==> src/rtl/dram_arbiter.sv <==
// dram_arbiter: grants one of three requesters (vga, ldr, cpu) access to an
// SDRAM controller, one transaction at a time. vga has fixed top priority;
// ldr and cpu share round-robin. Every output is registered.
module dram_arbiter #(
  parameter int ADDR_W  = 25,
  parameter int DATA_W  = 16,
  parameter int TIMEOUT = 1024
) (
  input  logic              clk,
  input  logic              rst,
  input  logic              mem_ready,
  input  logic              vga_req,
  input  logic              vga_we,
  input  logic [ADDR_W-1:0] vga_addr,
  input  logic [DATA_W-1:0] vga_wdata,
  output logic              vga_done,
  output logic              vga_err,
  input  logic              ldr_req,
  input  logic              ldr_we,
  input  logic [ADDR_W-1:0] ldr_addr,
  input  logic [DATA_W-1:0] ldr_wdata,
  output logic              ldr_done,
  output logic              ldr_err,
  input  logic              cpu_req,
  input  logic              cpu_we,
  input  logic [ADDR_W-1:0] cpu_addr,
  input  logic [DATA_W-1:0] cpu_wdata,
  output logic              cpu_done,
  output logic              cpu_err,
  output logic [DATA_W-1:0] rd_data,
  output logic              dram_start,
  output logic              dram_write_en,
  output logic [ADDR_W-1:0] dram_addr,
  output logic [DATA_W-1:0] dram_data_in,
  output logic              dram_burst_en,
  input  logic              dram_data_ready,
  input  logic [DATA_W-1:0] dram_data_out,
  output logic [1:0]        owner
);

  // Wait counter is at least 10 bits and always wide enough to hold TIMEOUT.
  localparam int CNT_RAW = $clog2(TIMEOUT + 1);
  localparam int CNT_W   = (CNT_RAW > 10) ? CNT_RAW : 10;
  localparam logic [CNT_W-1:0] CNT_LAST = CNT_W'(TIMEOUT - 1);

  localparam logic [1:0] OWN_NONE = 2'd0;
  localparam logic [1:0] OWN_VGA  = 2'd1;
  localparam logic [1:0] OWN_LDR  = 2'd2;
  localparam logic [1:0] OWN_CPU  = 2'd3;

  typedef enum logic [2:0] {
    S_INIT  = 3'd0,
    S_IDLE  = 3'd1,
    S_ISSUE = 3'd2,
    S_WAIT  = 3'd3,
    S_DONE  = 3'd4
  } state_t;

  // One-hot {cpu, ldr, vga} select for the done/err pulses of an owner code.
  function automatic logic [2:0] owner_mask(input logic [1:0] own);
    logic [2:0] m;
    case (own)
      OWN_VGA: m = 3'b001;
      OWN_LDR: m = 3'b010;
      OWN_CPU: m = 3'b100;
      default: m = 3'b000;
    endcase
    return m;
  endfunction

  state_t            state_q, state_d;
  logic [1:0]        owner_q, owner_d;
  logic              rr_q, rr_d;          // 1: cpu granted last, 0: ldr granted last
  logic [CNT_W-1:0]  cnt_q, cnt_d;
  logic [DATA_W-1:0] rd_data_q, rd_data_d;
  logic [2:0]        done_q, done_d;
  logic [2:0]        err_q, err_d;
  logic              start_q, start_d;
  logic              we_q, we_d;
  logic [ADDR_W-1:0] addr_q, addr_d;
  logic [DATA_W-1:0] wdata_q, wdata_d;
  logic              burst_q, burst_d;

  logic [1:0]        sel_s;
  logic              sel_we_s;
  logic [ADDR_W-1:0] sel_addr_s;
  logic [DATA_W-1:0] sel_wdata_s;

  // Pick the requester that would win if arbitration happened this cycle.
  always_comb begin
    sel_s = OWN_NONE;
    if (vga_req) begin
      sel_s = OWN_VGA;
    end else if (ldr_req && cpu_req) begin
      sel_s = rr_q ? OWN_LDR : OWN_CPU;
    end else if (cpu_req) begin
      sel_s = OWN_CPU;
    end else if (ldr_req) begin
      sel_s = OWN_LDR;
    end else begin
      sel_s = OWN_NONE;
    end
  end

  // Route the winner's payload; vga is read-only so its write enable is ignored.
  always_comb begin
    sel_we_s    = 1'b0;
    sel_addr_s  = '0;
    sel_wdata_s = '0;
    case (sel_s)
      OWN_VGA: begin
        sel_we_s    = 1'b0;
        sel_addr_s  = vga_addr;
        sel_wdata_s = vga_wdata;
      end
      OWN_LDR: begin
        sel_we_s    = ldr_we;
        sel_addr_s  = ldr_addr;
        sel_wdata_s = ldr_wdata;
      end
      OWN_CPU: begin
        sel_we_s    = cpu_we;
        sel_addr_s  = cpu_addr;
        sel_wdata_s = cpu_wdata;
      end
      default: begin
        sel_we_s    = 1'b0;
        sel_addr_s  = '0;
        sel_wdata_s = '0;
      end
    endcase
  end

  // Next-state and next-output logic of the transaction sequencer.
  always_comb begin
    state_d   = state_q;
    owner_d   = owner_q;
    rr_d      = rr_q;
    cnt_d     = cnt_q;
    rd_data_d = rd_data_q;
    done_d    = 3'b000;
    err_d     = 3'b000;
    start_d   = 1'b0;
    we_d      = we_q;
    addr_d    = addr_q;
    wdata_d   = wdata_q;
    burst_d   = burst_q;
    case (state_q)
      S_INIT: begin
        if (mem_ready) begin
          state_d = S_IDLE;
        end else begin
          state_d = S_INIT;
        end
      end
      S_IDLE: begin
        if (!mem_ready) begin
          state_d = S_INIT;
        end else if (sel_s != OWN_NONE) begin
          state_d = S_ISSUE;
          owner_d = sel_s;
          start_d = 1'b1;
          we_d    = sel_we_s;
          addr_d  = sel_addr_s;
          wdata_d = sel_wdata_s;
          burst_d = (sel_s == OWN_VGA);
          if (sel_s == OWN_CPU) begin
            rr_d = 1'b1;
          end else if (sel_s == OWN_LDR) begin
            rr_d = 1'b0;
          end else begin
            rr_d = rr_q;
          end
        end else begin
          state_d = S_IDLE;
        end
      end
      S_ISSUE: begin
        state_d = S_WAIT;
        cnt_d   = '0;
      end
      S_WAIT: begin
        if (dram_data_ready) begin
          state_d = S_DONE;
          done_d  = owner_mask(owner_q);
          if (!we_q) begin
            rd_data_d = dram_data_out;
          end else begin
            rd_data_d = rd_data_q;
          end
        end else if (cnt_q == CNT_LAST) begin
          state_d = S_DONE;
          done_d  = owner_mask(owner_q);
          err_d   = owner_mask(owner_q);
        end else begin
          cnt_d = cnt_q + CNT_W'(1);
        end
      end
      S_DONE: begin
        state_d = S_IDLE;
        owner_d = OWN_NONE;
        we_d    = 1'b0;
        addr_d  = '0;
        wdata_d = '0;
        burst_d = 1'b0;
      end
      default: begin
        state_d = S_INIT;
        owner_d = OWN_NONE;
        we_d    = 1'b0;
        addr_d  = '0;
        wdata_d = '0;
        burst_d = 1'b0;
      end
    endcase
  end

  // State and output registers; reset abandons any transaction in flight.
  always_ff @(posedge clk or posedge rst) begin
    if (rst) begin
      state_q   <= S_INIT;
      owner_q   <= OWN_NONE;
      rr_q      <= 1'b0;
      cnt_q     <= '0;
      rd_data_q <= '0;
      done_q    <= 3'b000;
      err_q     <= 3'b000;
      start_q   <= 1'b0;
      we_q      <= 1'b0;
      addr_q    <= '0;
      wdata_q   <= '0;
      burst_q   <= 1'b0;
    end else begin
      state_q   <= state_d;
      owner_q   <= owner_d;
      rr_q      <= rr_d;
      cnt_q     <= cnt_d;
      rd_data_q <= rd_data_d;
      done_q    <= done_d;
      err_q     <= err_d;
      start_q   <= start_d;
      we_q      <= we_d;
      addr_q    <= addr_d;
      wdata_q   <= wdata_d;
      burst_q   <= burst_d;
    end
  end

  assign vga_done      = done_q[0];
  assign ldr_done      = done_q[1];
  assign cpu_done      = done_q[2];
  assign vga_err       = err_q[0];
  assign ldr_err       = err_q[1];
  assign cpu_err       = err_q[2];
  assign rd_data       = rd_data_q;
  assign dram_start    = start_q;
  assign dram_write_en = we_q;
  assign dram_addr     = addr_q;
  assign dram_data_in  = wdata_q;
  assign dram_burst_en = burst_q;
  assign owner         = owner_q;

endmodule
==> config.mk <==
export PLATFORM = ihp-sg13g2
export DESIGN_NAME = dram_arbiter
export DESIGN_NICKNAME = d
export VERILOG_FILES = /design/src/rtl/dram_arbiter.sv
export SDC_FILE = /design/constraint.sdc
export NUM_CORES = 1
export LEC_CHECK = 0
export ABC_CLOCK_PERIOD_IN_PS = 5300
export BUFFER_PORTS_ARGS = -buffer_cell sg13g2_buf_4
export CORE_MARGIN = 18
export CORE_UTILIZATION = 50
export CTS_CLUSTER_SIZE = 6
export DETAILED_ROUTE_END_ITERATION = 8
export PLACE_DENSITY = 0.83
export SYNTH_ARGS = -nofsm -noshare
export SYNTH_HDL_FRONTEND = slang
export SYNTH_SLANG_ARGS = --single-unit
==> constraint.sdc <==
create_clock -name clk -period 5.3 [get_ports clk]
set_clock_uncertainty 0.05 [all_clocks]
set_input_delay 1.06 -clock clk [delete_from_list [all_inputs] [get_ports clk]]
set_output_delay 1.06 -clock clk [all_outputs]
set_load 0.02 [all_outputs]
==> results of run 1 <==
[worst max-delay path, stage by stage]
cell and delay (ns):
buf_4 0.07, nand3b_1 0.18, nor2_1 0.24, nand2_1 0.25, buf_1 0.19, buf_1 0.18, buf_1 0.16, o21ai_1 0.11
[routing by layer]
metal | vias up | track usage [%] | wire length, um
Metal1 | 2324 | - | -
Metal2 | 2126 | 28.9 | 11400
Metal3 | 164 | 16.8 | 9250
Metal4 | 4 | 0.0344 | 777
Metal5 | - | 0.228 | 130
[layout make-up]
cell class / count / area, um2 / area share, %
flip-flops and latches: 83 / 4070 / 34.7
repair buffers: 275 / 3560 / 30.4
multi-input cells: 284 / 3130 / 26.8
inverters: 90 / 490 / 4.18
clock buffers: 17 / 392 / 3.35
clock inverters: 13 / 70.8 / 0.604
[cell usage in the layout (no fill, tap or decap), drive strengths merged, types with 12 or more instances in the layout]
cell and n:
nor2 21, a221oi 43, nand3b 14, or2 33
nand2 12, nor4 46, inv 103, buf 292
mux2 19, dfrbpq 83, o21ai 59
[kinds of logic (layout without fill, tap and decap cells)]
kind of cell           after synthesis  after routing  share of synthesized area [%]
and+or+nand+nor                    149            149                           18.2
buffers and inverters              137            395                           11.6
AOI/OAI and AO/OA                  116            116                           16.1
DFF                                 83             83                           49.9
muxes                               19             19                           4.23
[state kept, by name, summed over array words and instances, names as in the netlist]
register,flops
state_q,3
cnt_q,11
dram_start,1
rd_data,16
owner,2
dram_write_en,1
dram_burst_en,1
rr_q,1
dram_data_in,16
dram_addr,25
done_q,3
err_q,3
[power breakdown]
| part | internal (mW) | switching, mW | total [mW] |
|---|---|---|---|
| clock network | 0.235 | 0.173 | 0.408 |
| logic | 0.412 | 0.419 | 0.830 |
| registers | 1.18 | 0.0965 | 1.27 |
[worst min path at each step]
stage / start / end / slack, ns / cells past startpoint
finish: cnt_q[10]$_DFFE_PP0P_ / cnt_q[10]$_DFFE_PP0P_ / 0.21 / 2
global route: cnt_q[10]$_DFFE_PP0P_ / cnt_q[10]$_DFFE_PP0P_ / 0.23 / 2
CTS: cnt_q[10]$_DFFE_PP0P_ / cnt_q[10]$_DFFE_PP0P_ / 0.22 / 2
detailed placement: cnt_q[10]$_DFFE_PP0P_ / cnt_q[10]$_DFFE_PP0P_ / 0.21 / 2
global placement: cnt_q[10]$_DFFE_PP0P_ / cnt_q[10]$_DFFE_PP0P_ / 0.20 / 2
floorplan: cnt_q[10]$_DFFE_PP0P_ / cnt_q[10]$_DFFE_PP0P_ / 0.19 / 2
==> flow_metrics.py, run 1 <==
metrics = {
    "status": {
        "status": "finished with violations",
        "violations": "max-fanout violations",
    },
    "critical_path": {
        "crit_path_end": "dram_addr[19]$_DFFE_PP0P_",
        "end_kind": "register",
        "critPathRequiredTime_ns": 5.45,
        "cp_max_fo": 8,
        "crit_path_start": "mem_ready",
        "ff2ff_path_depth": 7,
        "path_class": "in2reg",
        "critPathLaunchType": "input port",
        "rrSetupSlack_ns": 3.48,
        "timing.rr.end": "dram_addr[19]$_DFFE_PP0P_",
        "r2r-start": "state_q[0]$_DFFE_PP0P_",
        "worstPathArrival_ns": 2.44,
    },
    "sta": {
        "drv_fanout": 1,
        "rsz0062_at_grt": "no",
        "worst_slew_pin_slew_ns": 0.377,
        "fmax_mhz": 438,
        "slew_headroom_pct": 85.0,
        "finalSetupTns_ns": 0,
        "setup_ws_ns": 3.02,
        "finalSetupViolCount": 0,
        "hold_violations": 0,
        "period_share_pct": 43.1,
        "finalMaxSlewViolations": 0,
        "fin_crit_ns": 2.28,
        "holdWs_ns": 0.211,
    },
    "final_layout": {
        "finalNonFillerCells": 762,
        "fillers": 687,
        "finalNetCount": 900,
        "drive_above_1_share_pct": 31.1,
        "n_antenna_cell": 0,
        "fin_area_um2": 11700,
        "final_util_pct": 73.8,
        "area_growth_pct": 43.7,
    },
    "grt": {
        "grt_usage_pct": 11.2,
        "antenna_found_initial": 0,
        "grt_max_degree": 17,
        "overflow": 0,
        "grt_pass1_vias": 4710,
        "grt_pass1_wl_um": 33100,
    },
    "cts": {
        "cts_setup_buffers": 0,
        "clk_pin_slew_worst_paths_ns": 0.04,
        "cts_tree": "built",
        "holdBufCountCts": 0,
        "cts_resized": 0,
        "htreeDepth": 4,
        "clkSinkCount": 83,
        "cts_max_path_buffers": 2,
        "root_buffer": "buf_4",
        "cts_buffers": 17,
        "clk_latency_ns": 0.34,
    },
    "power": {
        "leakage_nw": 364,
        "p_per_area_nw_per_um2": 215,
        "peakVddDrop_uv": 3050,
        "finalPower_mw": 2.51,
    },
    "logic_synthesis": {
        "synth_flop_cell": "dfrbpq_1",
        "synth-seq-area-share_pct": 49.9,
        "syn_area_um2": 8150,
        "synth_common_cells": "90 x inv_1, 83 x dfrbpq_1, 59 x o21ai_1, 45 x nor4_1, 43 x a221oi_1",
        "yosys-top-cells-area": "dfrbpq_1 50%, a221oi_1 7.7%, o21ai_1 6.6%",
        "yosysTopAreaCell": "dfrbpq_1",
        "ys.warnings.count": 1,
        "synth_nets": 653,
        "yosysMostFrequentCell": "inv_1",
        "synthDistinctLibCells": 30,
        "synth.avg_cell_area_um2": 16.2,
        "yosys_register_bits": 83,
        "syn_inst": 504,
        "netlist.area_leader.share_pct": 49.9,
    },
    "floorplan": {
        "fp.dieW_um": 164,
        "start_util_pct": 51.3,
        "fp.dieH_um": 164,
        "nWellTaps": 0,
        "io_pins": 217,
        "die-area_um2": 26800,
        "core_um2": 15900,
        "fp-row-count": 33,
    },
    "drt": {
        "drc": 0,
        "avgRoutedWirePerCell_um": 28.3,
        "via_per_inst": 6.06,
        "drt_wl_total_um": 21600,
        "drt_iter0_markers": 314,
        "antenna_left": 0,
        "drt_pass1_iterations": 5,
        "vias": 4618,
    },
    "placement": {
        "portBuffers": 215,
        "post-place-ws_ns": 2.67,
        "dp_cells": 732,
        "place.gp.congestion": 0.609,
        "post-dp-hpwl_um": 18000,
        "place_area_um2": 11200,
    },
    "run": {
        "cap_violations": 0,
    },
    "hold_path": {
        "min_path_type": "reg2reg",
    },
}
No activity file was read; power rests on OpenSTA's default activity.
==> inputs of run 2 (changes only) <==
==> config.mk (replaced) <==
export PLATFORM = ihp-sg13g2
export DESIGN_NAME = dram_arbiter
export DESIGN_NICKNAME = d
export VERILOG_FILES = /design/src/rtl/dram_arbiter.sv
export SDC_FILE = /design/constraint.sdc
export NUM_CORES = 1
export LEC_CHECK = 0
export ABC_CLOCK_PERIOD_IN_PS = 2210
export BUFFER_PORTS_ARGS = -buffer_cell sg13g2_buf_4
export CORE_MARGIN = 18
export CORE_UTILIZATION = 49
export CTS_CLUSTER_SIZE = 6
export DETAILED_ROUTE_END_ITERATION = 8
export PLACE_DENSITY = 0.82
export SYNTH_ARGS = -nofsm -noshare
export SYNTH_HDL_FRONTEND = slang
export SYNTH_SLANG_ARGS = --single-unit
==> constraint.sdc (replaced) <==
create_clock -name clk -period 2.21 [get_ports clk]
set_clock_uncertainty 0.05 [all_clocks]
set_input_delay 0.442 -clock clk [delete_from_list [all_inputs] [get_ports clk]]
set_output_delay 0.442 -clock clk [all_outputs]
set_load 0.02 [all_outputs]
==> flow_metrics.py, run 2 (synthesized netlist as in run 1, its figures left out) <==
metrics = {
    "critical_path": {
        "end_kind": "register",
        "critPathLaunchType": "register",
        "rrSetupSlack_ns": 0.69,
        "critical_path.top_delay_family": "simple AND/OR/NAND/NOR gates",
        "ff2ff_path_depth": 5,
        "critPathRequiredTime_ns": 2.37,
        "cp_max_fo": 8,
        "worstPathArrival_ns": 1.69,
        "path_class": "reg2reg",
        "max_stage_delay_ns": 0.26,
        "timing.rr.end": "rd_data[2]$_DFFE_PP0P_",
        "r2r-start": "state_q[1]$_DFFE_PP0P_",
        "critPathSlowestCell": "and3_1",
        "path_cells": "nand2b_1 > nor2_2 > and3_1 > buf_1 > mux2_1",
        "path_buf_inv": 1,
    },
    "drt": {
        "vias": 4490,
        "drt_pass1_iterations": 4,
        "avgRoutedWirePerCell_um": 27.9,
        "drt_wl_total_um": 21400,
        "via_per_inst": 5.85,
        "drc": 0,
        "antenna_left": 0,
        "drt_iter0_markers": 262,
    },
    "cts": {
        "cts_setup_buffers": 0,
        "cts_max_path_buffers": 2,
        "holdBufCountCts": 0,
        "clkSinkCount": 83,
        "htreeDepth": 4,
        "cts_tree": "built",
        "clk_latency_ns": 0.33,
        "root_buffer": "buf_4",
        "clk_pin_slew_worst_paths_ns": 0.03,
        "cts_resized": 0,
        "cts_buffers": 17,
    },
    "placement": {
        "place_area_um2": 11300,
        "portBuffers": 215,
        "post-dp-hpwl_um": 17900,
        "place.gp.congestion": 0.621,
    },
    "grt": {
        "grt_pass1_vias": 4670,
        "grt_max_degree": 17,
        "overflow": 0,
        "grt_usage_pct": 10.7,
        "antenna_found_initial": 0,
        "grt_pass1_wl_um": 32800,
    },
    "power": {
        "peakVddDrop_uv": 4250,
        "finalPower_mw": 6.00,
        "leakage_nw": 371,
        "p_per_area_nw_per_um2": 511,
    },
    "floorplan": {
        "fp.dieH_um": 165,
        "io_pins": 217,
        "core_um2": 16000,
        "fp-row-count": 33,
        "die-area_um2": 27200,
        "fp.dieW_um": 165,
        "start_util_pct": 50.8,
        "nWellTaps": 0,
    },
    "hold_path": {
        "min_path_type": "reg2reg",
        "holdPathStages": 2,
        "min_from": "cnt_q[10]$_DFFE_PP0P_",
        "holdPathEnd": "cnt_q[10]$_DFFE_PP0P_",
    },
    "final_layout": {
        "n_antenna_cell": 0,
        "finalNetCount": 905,
        "fin_area_um2": 11800,
        "layout_commonest_cell": "buf_4",
        "final_util_pct": 73.3,
        "fillers": 712,
        "area_growth_pct": 44.3,
        "largest_reg_flops": 25,
        "layout_common_cells": "216 x buf_4, 103 x inv_1, 83 x dfrbpq_1, 59 x o21ai_1, 58 x buf_1",
        "drive_above_1_share_pct": 31.8,
    },
    "sta": {
        "slew_headroom_pct": 83.4,
        "finalMaxSlewViolations": 0,
        "worst_slew_pin_slew_ns": 0.416,
        "fmax_mhz": 656,
        "finalSetupViolCount": 0,
        "period_share_pct": 69.0,
        "fin_crit_ns": 1.52,
        "holdWs_ns": 0.213,
        "finalSetupTns_ns": 0,
        "hold_violations": 0,
        "rsz0062_at_grt": "no",
        "drv_fanout": 1,
    },
    "status": {
        "violations": "max-fanout violations",
        "status": "finished with violations",
    },
    "run": {
        "cap_violations": 0,
    },
}
run 2: power by group:
group	total [mW]	switching, mW	internal (mW)
Combinational	2.00	1.00	0.996
Sequential	3.05	0.224	2.82
Clock	0.959	0.396	0.563
run 2: cell type report:
type / count / area [um2] / share of cell area [%]
Inverter: 90 / 490 / 4.17
Clock buffer: 17 / 392 / 3.33
Clock inverter: 13 / 70.8 / 0.602
Sequential cell: 83 / 4070 / 34.6
Timing Repair Buffer: 280 / 3610 / 30.7
Multi-Input combinational cell: 284 / 3130 / 26.7
run 2: per-stage QoR:
step	cells	worst slack [ns]
detailed placement	737	0.497
floorplan	504	0.0721
CTS	767	0.700
global route	767	0.557
global placement	737	0.541
finish	767	0.686
run 2: tightest hold or removal path: stages, from the launching register on:
cell and delay, ns:
dfrbpq_1 0.18, inv_1 0.03, a21oi_1 0.03
run 2: worst max path at each step:
stage	start	to	slack, ns	depth (start not counted)
detailed placement	vga_req	dram_addr[24]$_DFFE_PP0P_	0.50	7
finish	state_q[1]$_DFFE_PP0P_	rd_data[2]$_DFFE_PP0P_	0.69	5
global placement	mem_ready	dram_addr[14]$_DFFE_PP0P_	0.54	7
CTS	state_q[2]$_DFFE_PP0P_	rd_data[4]$_DFFE_PP0P_	0.70	5
global route	state_q[0]$_DFFE_PP0P_	dram_addr[23]$_DFFE_PP0P_	0.56	6
floorplan	rst	cnt_q[0]$_DFFE_PP0P_	0.07	1
run 2: layer usage:
layer | wire (um) | vias to the layer above | GRT usage (%) | part of all wire [%]
Metal5 | 66 | - | 0.119 | 0.31
Metal1 | - | 2337 | - | -
Metal2 | 11400 | 2029 | 27.4 | 53
Metal3 | 9360 | 122 | 16.3 | 44
Metal4 | 571 | 2 | 0.0168 | 2.7
==> inputs of run 3 (changes only) <==
==> config.mk (replaced) <==
export PLATFORM = ihp-sg13g2
export DESIGN_NAME = dram_arbiter
export DESIGN_NICKNAME = d
export VERILOG_FILES = /design/src/rtl/dram_arbiter.sv
export SDC_FILE = /design/constraint.sdc
export NUM_CORES = 1
export LEC_CHECK = 0
export ABC_CLOCK_PERIOD_IN_PS = 1200
export BUFFER_PORTS_ARGS = -buffer_cell sg13g2_buf_4
export CORE_MARGIN = 18
export CORE_UTILIZATION = 45
export CTS_CLUSTER_SIZE = 6
export DETAILED_ROUTE_END_ITERATION = 8
export PLACE_DENSITY = 0.79
export SYNTH_ARGS = -nofsm -noshare
export SYNTH_HDL_FRONTEND = slang
export SYNTH_SLANG_ARGS = --single-unit
==> constraint.sdc (replaced) <==
create_clock -name clk -period 1.2 [get_ports clk]
set_clock_uncertainty 0.05 [all_clocks]
set_input_delay 0.24 -clock clk [delete_from_list [all_inputs] [get_ports clk]]
set_output_delay 0.24 -clock clk [all_outputs]
set_load 0.02 [all_outputs]
==> flow_metrics.py, run 3 (synthesized netlist as in run 1, its figures left out) <==
metrics = {
    "critical_path": {
        "r2r-start": "cnt_q[2]$_DFFE_PP0P_",
        "worstPathArrival_ns": 1.32,
        "timing.rr.end": "cnt_q[9]$_DFFE_PP0P_",
        "path_buf_inv": 1,
        "critPathLaunchType": "register",
        "critical_path.top_delay_family": "simple AND/OR/NAND/NOR gates",
        "critPathRequiredTime_ns": 1.37,
        "critPathSlowestCell": "and4_1",
        "ff2ff_path_depth": 5,
        "cp_max_fo": 5,
        "path_cells": "buf_1 > and4_1 > nand3_1 > mux2_1 > a21o_1",
        "rrSetupSlack_ns": 0.05,
        "max_stage_delay_ns": 0.25,
        "path_class": "reg2reg",
        "end_kind": "register",
    },
    "drt": {
        "avgRoutedWirePerCell_um": 27.7,
        "drt_wl_total_um": 22200,
        "drc": 0,
        "antenna_left": 0,
        "drt_pass1_iterations": 5,
        "vias": 4749,
        "via_per_inst": 5.93,
        "drt_iter0_markers": 291,
    },
    "sta": {
        "hold_violations": 0,
        "setup_ws_ns": 0.0524,
        "fin_crit_ns": 1.15,
        "worst_slew_pin_slew_ns": 0.248,
        "period_share_pct": 95.6,
        "rsz0062_at_grt": "yes",
        "finalMaxSlewViolations": 0,
        "fmax_mhz": 871,
        "finalSetupViolCount": 0,
        "drv_fanout": 1,
        "slew_headroom_pct": 90.1,
    },
    "final_layout": {
        "layout_common_cells": "228 x buf_4, 102 x inv_1, 78 x dfrbpq_1, 59 x o21ai_1, 56 x buf_1",
        "finalNetCount": 939,
        "largest_reg_flops": 25,
        "layout_commonest_cell": "buf_4",
        "final_util_pct": 69.7,
        "multi_input_area_um2": 3150,
        "fillers": 849,
        "regArea_um2": 4080,
        "area_growth_pct": 51.5,
        "n_antenna_cell": 0,
        "drive_above_1_share_pct": 36.3,
    },
    "grt": {
        "overflow": 0,
        "antenna_found_initial": 0,
        "grt_max_degree": 17,
        "grt_usage_pct": 10.4,
        "grt_pass1_vias": 4954,
        "grt_pass1_wl_um": 34400,
    },
    "floorplan": {
        "core_um2": 17700,
        "fp-row-count": 35,
        "nWellTaps": 0,
        "start_util_pct": 46.0,
        "fp.dieW_um": 171,
        "io_pins": 217,
        "die-area_um2": 29100,
        "fp.dieH_um": 171,
    },
    "placement": {
        "portBuffers": 215,
        "post-dp-hpwl_um": 18600,
        "place.gp.congestion": 0.601,
        "post-place-ws_ns": -0.0493,
    },
    "power": {
        "peakVddDrop_uv": 12800,
        "power.internal_mw": 8.29,
        "comb_power_share_pct": 34.7,
        "leakage_nw": 442,
        "seqPwrFrac_pct": 49.7,
        "p_sw_mw": 3.04,
        "swShare_pct": 26.9,
        "p_per_area_nw_per_um2": 918,
        "power.share.clock_pct": 15.6,
    },
    "run": {
        "cap_violations": 0,
    },
    "cts": {
        "root_buffer": "buf_4",
        "htreeDepth": 4,
        "cts_tree": "built",
        "cts_max_path_buffers": 2,
        "clk_pin_slew_worst_paths_ns": 0.03,
        "cts_buffers": 17,
        "clk_latency_ns": 0.33,
        "holdBufCountCts": 0,
        "clkSinkCount": 83,
    },
    "hold_path": {
        "min_path_type": "in2reg",
        "min_from": "dram_data_out[2]",
        "holdPathStages": 2,
        "holdPathEnd": "rd_data[2]$_DFFE_PP0P_",
    },
    "status": {
        "violations": "max-fanout violations",
        "status": "finished with violations",
    },
}
==> run 3: how the worst max path moves through the flow <==
stage	start	endpoint	slack [ns]	cells past startpoint
final	cnt_q[2]$_DFFE_PP0P_	cnt_q[9]$_DFFE_PP0P_	0.05	5
after global routing	state_q[0]$_DFFE_PP0P_	dram_data_in[3]$_DFFE_PP0P_	-0.03	6
after CTS	cnt_q[1]$_DFFE_PP0P_	state_q[0]$_DFFE_PP0P_	0.003	6
after detailed placement	vga_req	dram_addr[13]$_DFFE_PP0P_	-0.05	7
after global placement	mem_ready	dram_addr[13]$_DFFE_PP0P_	0.02	7
after floorplan	state_q[2]$_DFFE_PP0P_	rd_data[0]$_DFFE_PP0P_	0.07	8
==> run 3: repair_timing <==
action | 4_1_cts | 5_1_grt
pin swaps | 1 | 3
setup endpoints to repair | 5 | 75
cloned | 0 | 0
gates resized for setup | 0 | 14
setup buffers | 1 | 0
==> run 3: layout make-up <==
type	instances	area share [%]
timing repair buffer	314	33.7
sequential	83	33.0
clock inverter	13	0.573
inverter	90	4.01
clock buffer	17	3.18
multi-input combinational	284	25.5
==> run 3: routing by layer <==
layer,track usage [%],vias up,wire (um)
Metal1,-,2405,-
Metal2,27.0,2171,11800
Metal3,15.7,171,9500
Metal4,0.330,2,960
Metal5,0,-,2
==> run 3: through the flow <==
step	TNS [ns]	std cells	power (mW)	hold WS, ns	cell area (um2)
2_1_floorplan	0	504	7.50	0.194	8150
3_3_place_gp	0	766	9.45	0.203	11800
3_5_place_dp	-0.141	770	9.57	0.223	11800
4_1_cts	0	801	11.4	0.0219	12300
5_1_grt	-0.387	801	11.9	0.00858	12300
6_report	0	801	11.3	0.0420	12300
==> run 3: power groups by stage <==
stage	sequential [mW]	combinational, mW	clock, mW
after floorplan	6.05	1.45	0
after CTS	5.63	3.94	1.81
final	5.64	3.93	1.77
after global routing	5.73	4.25	1.92
after global placement	5.62	3.83	0
after detailed placement	5.66	3.91	0
